## src/rtl/melody_player.sv

```systemverilog
// Note-table driven square-wave player: fetch an entry, sound it for its
// duration, insert a short silent gap, then advance, loop or finish.
module melody_player #(
  parameter int DEPTH      = 128,
  parameter int ADDR_W     = 7,
  parameter int HALF_W     = 20,
  parameter int DUR_W      = 4,
  parameter int BEAT_TICKS = 2_500_000,
  parameter int GAP_TICKS  = 250_000
) (
  input  logic                    clk,
  input  logic                    rst_n,
  input  logic                    wr_en,
  input  logic [ADDR_W-1:0]       wr_addr,
  input  logic [HALF_W+DUR_W-1:0] wr_data,
  input  logic [ADDR_W-1:0]       last_addr,
  input  logic                    loop_en,
  input  logic                    start,
  input  logic                    stop,
  output logic                    buzzer_pin,
  output logic                    busy,
  output logic                    done,
  output logic [ADDR_W-1:0]       cur_index
);

  localparam int TONE_MAX = (2**DUR_W - 1) * BEAT_TICKS;
  localparam int CNT_MAX  = (TONE_MAX > GAP_TICKS) ? TONE_MAX : GAP_TICKS;
  localparam int CNT_W    = $clog2(CNT_MAX + 1);

  localparam logic [CNT_W-1:0] GAP_LAST = CNT_W'(GAP_TICKS - 1);

  typedef enum logic [1:0] {
    IDLE,
    FETCH,
    TONE,
    GAP
  } state_t;

  state_t state, state_d;

  logic [HALF_W+DUR_W-1:0] mem [DEPTH];

  logic [HALF_W+DUR_W-1:0] rd;
  logic [HALF_W-1:0]       rd_half;
  logic [DUR_W-1:0]        rd_dur;

  logic [HALF_W-1:0] half_q, half_d;
  logic [DUR_W-1:0]  dur_q, dur_d;
  logic [CNT_W-1:0]  cnt, cnt_d;
  logic [HALF_W-1:0] hcnt, hcnt_d;
  logic [ADDR_W-1:0] idx_d, idx_inc;
  logic [CNT_W-1:0]  tone_last;
  logic              pin_d, done_d;

  // Table has no reset so a song survives rst_n.
  always_ff @(posedge clk) begin
    if (wr_en && (32'(wr_addr) < DEPTH))
      mem[wr_addr] <= wr_data;
  end

  assign rd      = mem[cur_index];
  assign rd_half = rd[HALF_W+DUR_W-1:DUR_W];
  assign rd_dur  = rd[DUR_W-1:0];

  assign tone_last = CNT_W'(dur_q) * CNT_W'(BEAT_TICKS)
                   - CNT_W'(1);

  assign idx_inc = (cur_index == ADDR_W'(DEPTH - 1))
                 ? '0 : cur_index + ADDR_W'(1);

  assign busy = (state != IDLE);

  always_comb begin
    state_d = state;
    idx_d   = cur_index;
    cnt_d   = cnt;
    hcnt_d  = hcnt;
    pin_d   = buzzer_pin;
    done_d  = 1'b0;
    half_d  = half_q;
    dur_d   = dur_q;
    if (stop) begin
      state_d = IDLE;
      cnt_d   = '0;
      hcnt_d  = '0;
      pin_d   = 1'b0;
    end else begin
      unique case (state)
        IDLE: begin
          if (start) begin
            state_d = FETCH;
            idx_d   = '0;
            cnt_d   = '0;
            hcnt_d  = '0;
            pin_d   = 1'b0;
          end
        end
        FETCH: begin
          half_d = rd_half;
          dur_d  = rd_dur;
          cnt_d  = '0;
          hcnt_d = '0;
          pin_d  = 1'b0;
          if (rd_dur == '0) begin
            state_d = IDLE;
            done_d  = 1'b1;
          end else begin
            state_d = TONE;
          end
        end
        TONE: begin
          if (cnt == tone_last) begin
            state_d = GAP;
            cnt_d   = '0;
            hcnt_d  = '0;
            pin_d   = 1'b0;
          end else begin
            cnt_d = cnt + CNT_W'(1);
            if (half_q == '0) begin
              pin_d = 1'b0;
            end else if (hcnt == half_q - HALF_W'(1)) begin
              hcnt_d = '0;
              pin_d  = ~buzzer_pin;
            end else begin
              hcnt_d = hcnt + HALF_W'(1);
            end
          end
        end
        GAP: begin
          pin_d = 1'b0;
          if (cnt == GAP_LAST) begin
            cnt_d = '0;
            if (cur_index != last_addr) begin
              idx_d   = idx_inc;
              state_d = FETCH;
            end else if (loop_en) begin
              idx_d   = '0;
              state_d = FETCH;
            end else begin
              state_d = IDLE;
              done_d  = 1'b1;
            end
          end else begin
            cnt_d = cnt + CNT_W'(1);
          end
        end
        default: state_d = IDLE;
      endcase
    end
  end

  always_ff @(posedge clk or negedge rst_n) begin
    if (!rst_n) begin
      state      <= IDLE;
      cur_index  <= '0;
      cnt        <= '0;
      hcnt       <= '0;
      half_q     <= '0;
      dur_q      <= '0;
      buzzer_pin <= 1'b0;
      done       <= 1'b0;
    end else begin
      state      <= state_d;
      cur_index  <= idx_d;
      cnt        <= cnt_d;
      hcnt       <= hcnt_d;
      half_q     <= half_d;
      dur_q      <= dur_d;
      buzzer_pin <= pin_d;
      done       <= done_d;
    end
  end

endmodule

```

## config.mk

```make
export PLATFORM = asap7
export DESIGN_NAME = melody_player
export DESIGN_NICKNAME = d
export VERILOG_FILES = /design/src/rtl/melody_player.sv
export SDC_FILE = /design/constraint.sdc
export NUM_CORES = 2
export LEC_CHECK = 0
export BUFFER_PORTS_ARGS = -buffer_cell BUFx2_ASAP7_75t_R
export CAP_MARGIN = 5
export CORE_AREA = 1 1 79.8 80
export CORNER = TC
export DETAILED_ROUTE_END_ITERATION = 8
export DIE_AREA = 0 0 80.8 81
export PLACE_DENSITY = 0.56
export SYNTH_ARGS = -nofsm -noshare
export SYNTH_HDL_FRONTEND = slang
export SYNTH_SLANG_ARGS = --single-unit
```

## constraint.sdc

```tcl
# times in ps, capacitances in fF
create_clock -name clk -period 685 [get_ports clk]
set_input_delay 34.25 -clock clk [delete_from_list [all_inputs] [get_ports clk]]
set_output_delay 34.25 -clock clk [all_outputs]
set_load 1 [all_outputs]
```

[Word-level counts from Yosys, hierarchy flattened]
Memories as Yosys holds them, arrays and structs flattened.
Cells that the tools add are included.
Operators by class
  $add $sub $neg: 5
  multiply operators: 1
  equality and inequality tests: 16
  multiplexer cells: 39
  bitwise operators: 2
  reduce and logical (&&, ||, !) cells: 12
Operator list (count)
  26-bit 2-to-1 mux: 4
  26-bit one-hot mux with 4 select lines: 1
  20-bit 2-to-1 mux: 5
  20-bit one-hot mux with 3 select lines: 1
  7-bit 2-to-1 mux: 5
  26-bit by 1-bit adder with 26-bit output, second input constant: 1
  26-bit by 18-bit == test with 1-bit output, second input constant: 1
  26-bit == test: 1
  26-bit by 1-bit subtractor with 26-bit output, second input constant: 1
  4-bit by 17-bit multiplier with 21-bit output, second input constant: 1
  20-bit by 1-bit adder with 20-bit output, second input constant: 1
  20-bit == test: 1
  20-bit logical NOT: 1
  20-bit by 1-bit subtractor with 20-bit output, second input constant: 1
  1-bit 2-to-1 mux: 14
  7-bit one-hot mux with 2 select lines: 1
  3-bit != test, second input constant: 4
  2-bit 2-to-1 mux: 5
  2-bit one-hot mux with 4 select lines: 1
  7-bit by 1-bit adder with 7-bit output, second input constant: 1
  7-bit == test, second input constant: 1
  7-bit != test: 1
  3-bit AND reduction: 2
  5-bit != test, second input constant: 1
  14 further kinds: 19
Word-level totals
  bits in registers: 81
  RAM bits: 3072
  bits of input ports: 44
  output and inout port bits: 10
  logic and storage cells: 84
  memories: 1
Memories
  mem: depth 128, bits a word 24, read ports 1, clocked after memory_dff 0, write ports 1, RTL line 41  | logic [HALF_W+DUR_W-1:0] mem [DEPTH];

[Longest topological paths before layout]
  depth in word-level cells: 7
  gate-level depth with buffers: 14
  depth with buffers taken out: 10

[Least setup slack after synthesis]
No wires, ideal clock.
  path kind: reg2reg
  start: register cnt[0]
  end: register cnt[25]
  setup time: 19.0 ps
  arrival: 485.9 ps
  data required time: 666.0 ps
  setup slack: 180.1 ps
  stages on the path, launching flop included: 12
  buffers on the path: 1
  clock period less this slack: 504.9 ps
  path through: DFFASRHQNx1 > BUFx2 > OR5x1 > OR5x1 > OR5x1 > OR4x1 > OR4x1 > OR3x1 > OR3x1 > INVx1 > AND4x1 > AO21x1
On the way
  longest elaborated chain between the ends: 4
  elaborated cells between the ends (all ways): 7
  classes of those cells: add/sub: 1; eq/ne: 2; mux: 4
RTL lines
  from (decl): RTL line 49  | logic [CNT_W-1:0] cnt, cnt_d;
  from (signal assigned): RTL line 165  | cnt <= cnt_d;
  26-bit by 1-bit adder with 26-bit output, or another cell as far along: RTL line 118, 144
  26-bit 2-to-1 mux (on tied branches): RTL line 131, 112
  26-bit one-hot mux with 4 select lines (*): RTL line 88  | unique case (state)
  26-bit 2-to-1 mux (*): RTL line 82  | if (stop) begin
Every way passes the cells marked *; elsewhere a longest branch is shown, timed or not.
A chain may end at the register's enable or synchronous reset.

[Final worst setup path]
  start: register cur_index[0]
  end: register half_q[11]
On the way
  longest elaborated chain between the ends: 1
RTL lines
  from (decl): RTL line 23  | output logic [ADDR_W-1:0] cur_index
  from (signal assigned): RTL line 164  | cur_index <= idx_d;
  memory read 128 x 24 bit
  to (signal assigned): RTL line 167  | half_q <= half_d;
  to (decl): RTL line 47  | logic [HALF_W-1:0] half_q, half_d;
No other way between the ends.

==> flow_metrics.py <==
metrics = {
    "status": {
        "outcome": "complete, but fails checks",
        "violations": "slew limit, setup timing",
    },
    "placement": {
        "placedInstanceArea_mm2": 0.002115,
        "portBuffers": 53,
        "hpwl_um": 33480,
        "placedCellCount": 17510,
        "dp_slack_ps": 97.14,
        "gp_congestion": 0.5743,
    },
    "sta": {
        "skew_ps": 14.42,
        "slew_viol_final": 46,
        "hold_ws_ps": 22.09,
        "grt_setup_unrepaired": "no",
        "hold_viol_final": 0,
        "max_clock_freq_ghz": 1.455,
        "finalCritPeriodShare_pct": 100.3,
        "maxSlewHeadroom_pct": -7.857,
        "setup_viol": 2,
        "worst_pin_slew_ps": 345.1,
        "fin_crit_ps": 687.2,
        "setup_ws_ps": -2.176,
    },
    "route": {
        "drt_iter0_markers": 3334,
        "routed_wl_um": 57570,
        "wire_per_inst_um": 3.210,
        "m4_length_um": 5129,
        "vias": 148700,
        "wl_m2_um": 24330,
        "drt_pre_antenna_iters": 5,
        "drcViolationCount": 0,
        "wl_m3_um": 27340,
        "vias_per_cell": 8.291,
        "route.antenna.remaining_nets": 0,
    },
    "floorplan": {
        "start_util_pct": 34.85,
        "coreArea_mm2": 0.006207,
        "core.rowCount": 292,
        "ios": 54,
        "die_area_mm2": 0.006545,
        "chipHeight_um": 81,
        "die-width_um": 80.80,
    },
    "global_routing": {
        "grt_max_degree": 152,
        "grt-busiest-layer": "M2",
        "grt_pass1_wl_um": 80510,
        "grtUsagem4_pct": 2.049,
        "globalRoutem2Util_pct": 25.46,
        "grt_pass1_vias": 123000,
        "globalRoutem3Util_pct": 20.35,
        "overflow": 0,
        "grt_use_total_pct": 10.06,
    },
    "final_layout": {
        "final_nets": 16820,
        "final_core_util_pct": 35.78,
        "syn_to_final_growth_pct": 2.668,
        "drive_gt1_share_pct": 15.85,
        "fill_cells": 28900,
        "antennaDiodeCount": 0,
        "postLayoutCellArea_mm2": 0.002221,
        "final_cells": 17930,
    },
    "pwr": {
        "leakage_nw": 1885,
        "power_density_mw_per_mm2": 9192,
        "ir_drop_uv": 4721,
    },
    "clock_network": {
        "hold_buffers": 108,
        "htreeDepth": 4,
        "numClockSinks": 3153,
        "clk_latency_ps": 136,
        "cts_buffers": 174,
        "tritoncts": "built",
        "cts_root_buffer": "BUFx16f",
        "cts_setup_buffers": 0,
        "cts_buffer_depth": 4,
        "path_clk_slew_ps": 17,
        "cts.repair.resized": 0,
    },
    "synth": {
        "syn_area_mm2": 0.002163,
        "syn-mean-instance-area_um2": 0.1221,
        "synth-seq-area-share_pct": 42.83,
        "ys_ff_latch": 3153,
        "synth.distinct_cells": 37,
        "syn-instance-count": 17720,
        "synth-warning-count": 1,
    },
    "worst_setup_path": {
        "crit_path_end_kind": "flip-flop",
        "path_class": "reg2reg",
        "required_ps": 787,
        "slowest_delay_ps": 114,
        "path_buf_inv": 2,
        "cp_top_family": "simple AND/OR/NAND/NOR gates",
        "worstPathCellList": "BUFx10 > BUFx6f > NAND2x1 > OA211x2 > OR3x1 > AND3x1 > OR3x1 > AND3x1 > OAI21x1 > OA211x2 > AOI21x1",
        "cp.arrival_ps": 789,
        "start_kind": "flip-flop",
        "crit_slowest_cell": "DFFASRHQNx1",
        "crit_path_max_fanout": 96,
    },
    "run": {
        "max-cap-violations": 0,
    },
    "hold_path": {
        "hold_class": "in2reg",
    },
}
[power breakdown]
part	total [mW]	switching (mW)	internal (mW)	leakage, nW
Clock	5.04	2.03	3.01	152
Sequential	7.27	0.627	6.64	691
Combinational	8.10	4.14	3.96	1040
[worst reg2reg max path: stages (launching register included)]
cell and delay [ps]:
DFFASRHQNx1 114, BUFx10 64, BUFx6f 94, NAND2x1 149, OA211x2 34, OR3x1 19
AND3x1 30, OR3x1 28, AND3x1 41, OAI21x1 22, OA211x2 49, AOI21x1 14
[metrics by stage]
step           total power, mW  setup TNS [ps]
5_1_grt                  20.95               0
2_1_floorplan            14.18               0
4_1_cts                  20.38               0
3_5_place_dp             15.44               0
6_report                 20.41          -3.585
3_3_place_gp             15.44               0
[sequential cells by signal, indices dropped and copies added (netlist names)]
| signal | count |
|---|---|
| cnt | 26 |
| hcnt | 20 |
| dur_q | 4 |
| cur_index | 7 |
| mem | 3072 |
| done | 1 |
| state | 2 |
| buzzer_pin | 1 |
| half_q | 20 |
[cells by family after synthesis]
logic type / synth area share [%]
AND/OR/NAND/NOR: 25.37
AO/OA/AOI/OAI: 22.50
XOR/XNOR: 0.3188
other: 0.002022
adder cells (fa/ha/maj): 0.01213
flip-flops: 42.83
buffers and inverters: 8.972
[cell usage after synthesis]
cell            n  area share, %
AND2x2        158           0.64
AND3x1        495            2.0
AND4x1         24           0.11
AND5x1          8          0.043
AO21x1       3235             13
AO221x1         8          0.054
AO222x2         1         0.0081
AO22x1         19           0.12
AO31x2          1          0.011
AO32x1         11          0.059
AO33x2          3          0.020
AOI211x1        7          0.057
AOI21x1        16          0.086
AOI22x1         1         0.0067
BUFx2        1701            5.7
BUFx3           1         0.0040
DFFASRHQNx1    81            1.4
DFFHQNx1     3072             41
INVx1        1600            3.2
MAJx2           2          0.012
NAND2x1      1545            6.2
NOR2x1       3095             13
NOR3x1          2          0.015
OA211x2      1527            8.2
OA21x2         73           0.34
OA222x2         2          0.016
OA22x2          7          0.047
OA33x2         16           0.11
OAI21x1        43           0.23
OAI22x1         3          0.020
OR2x2          33           0.13
OR3x1         828            3.3
OR4x1          24           0.11
OR5x1          36           0.19
TIEHIx1         1         0.0020
XNOR2x2        32           0.24
XOR2x2         11          0.082
[cells in the final DEF, fill, tap and decap left out, drive strengths merged, types with 19 or more instances in the layout]
master     instances
NAND2           1545
OR3              828
AND4              24
OA211           1527
OAI21             43
TIEHI             81
AO22              19
OA21              73
OR2               33
AND3             495
BUF              774
XNOR2             32
INV             1627
AO21            3235
OR4               24
DFFASRHQN         81
AND2             158
DFFHQN          3072
OR5               36
NOR2            3095
[worst paths after layout]
path                                    from         end  slack, ps  cells past startpoint
worst min register to register    buzzer_pin  buzzer_pin         57                      1
worst max-delay path            cur_index[0]  half_q[11]         -2                     11
max in group asynchronous              rst_n    hcnt[19]        578                      7
worst max register to register  cur_index[0]  half_q[11]         -2                     11
worst min-delay path                   start      cnt[0]         22                      7
min in group asynchronous              rst_n    hcnt[17]         31                      7
[metal layers]
layer / vias to the layer above / share of wire, %
M6: 0 / 0.061
M5: 6 / 1.3
M7: - / 0
M3: 7297 / 47
M1: 56210 / -
M2: 84670 / 42
M4: 497 / 8.9
[final cells by class]
cell class	instances	area, um^2	share of cell area, %
multi-input cells	11270	1043	46.94
flip-flops and latches	3153	926.5	41.72
clock buffers	277	92.22	4.152
inverters	1600	70.23	3.162
repair buffers	497	50.87	2.290
well taps	1025	29.89	1.346
clock inverters	34	5.088	0.2291
tie cells	81	3.543	0.1595
Note: power is estimated with default switching activity, not from simulation.
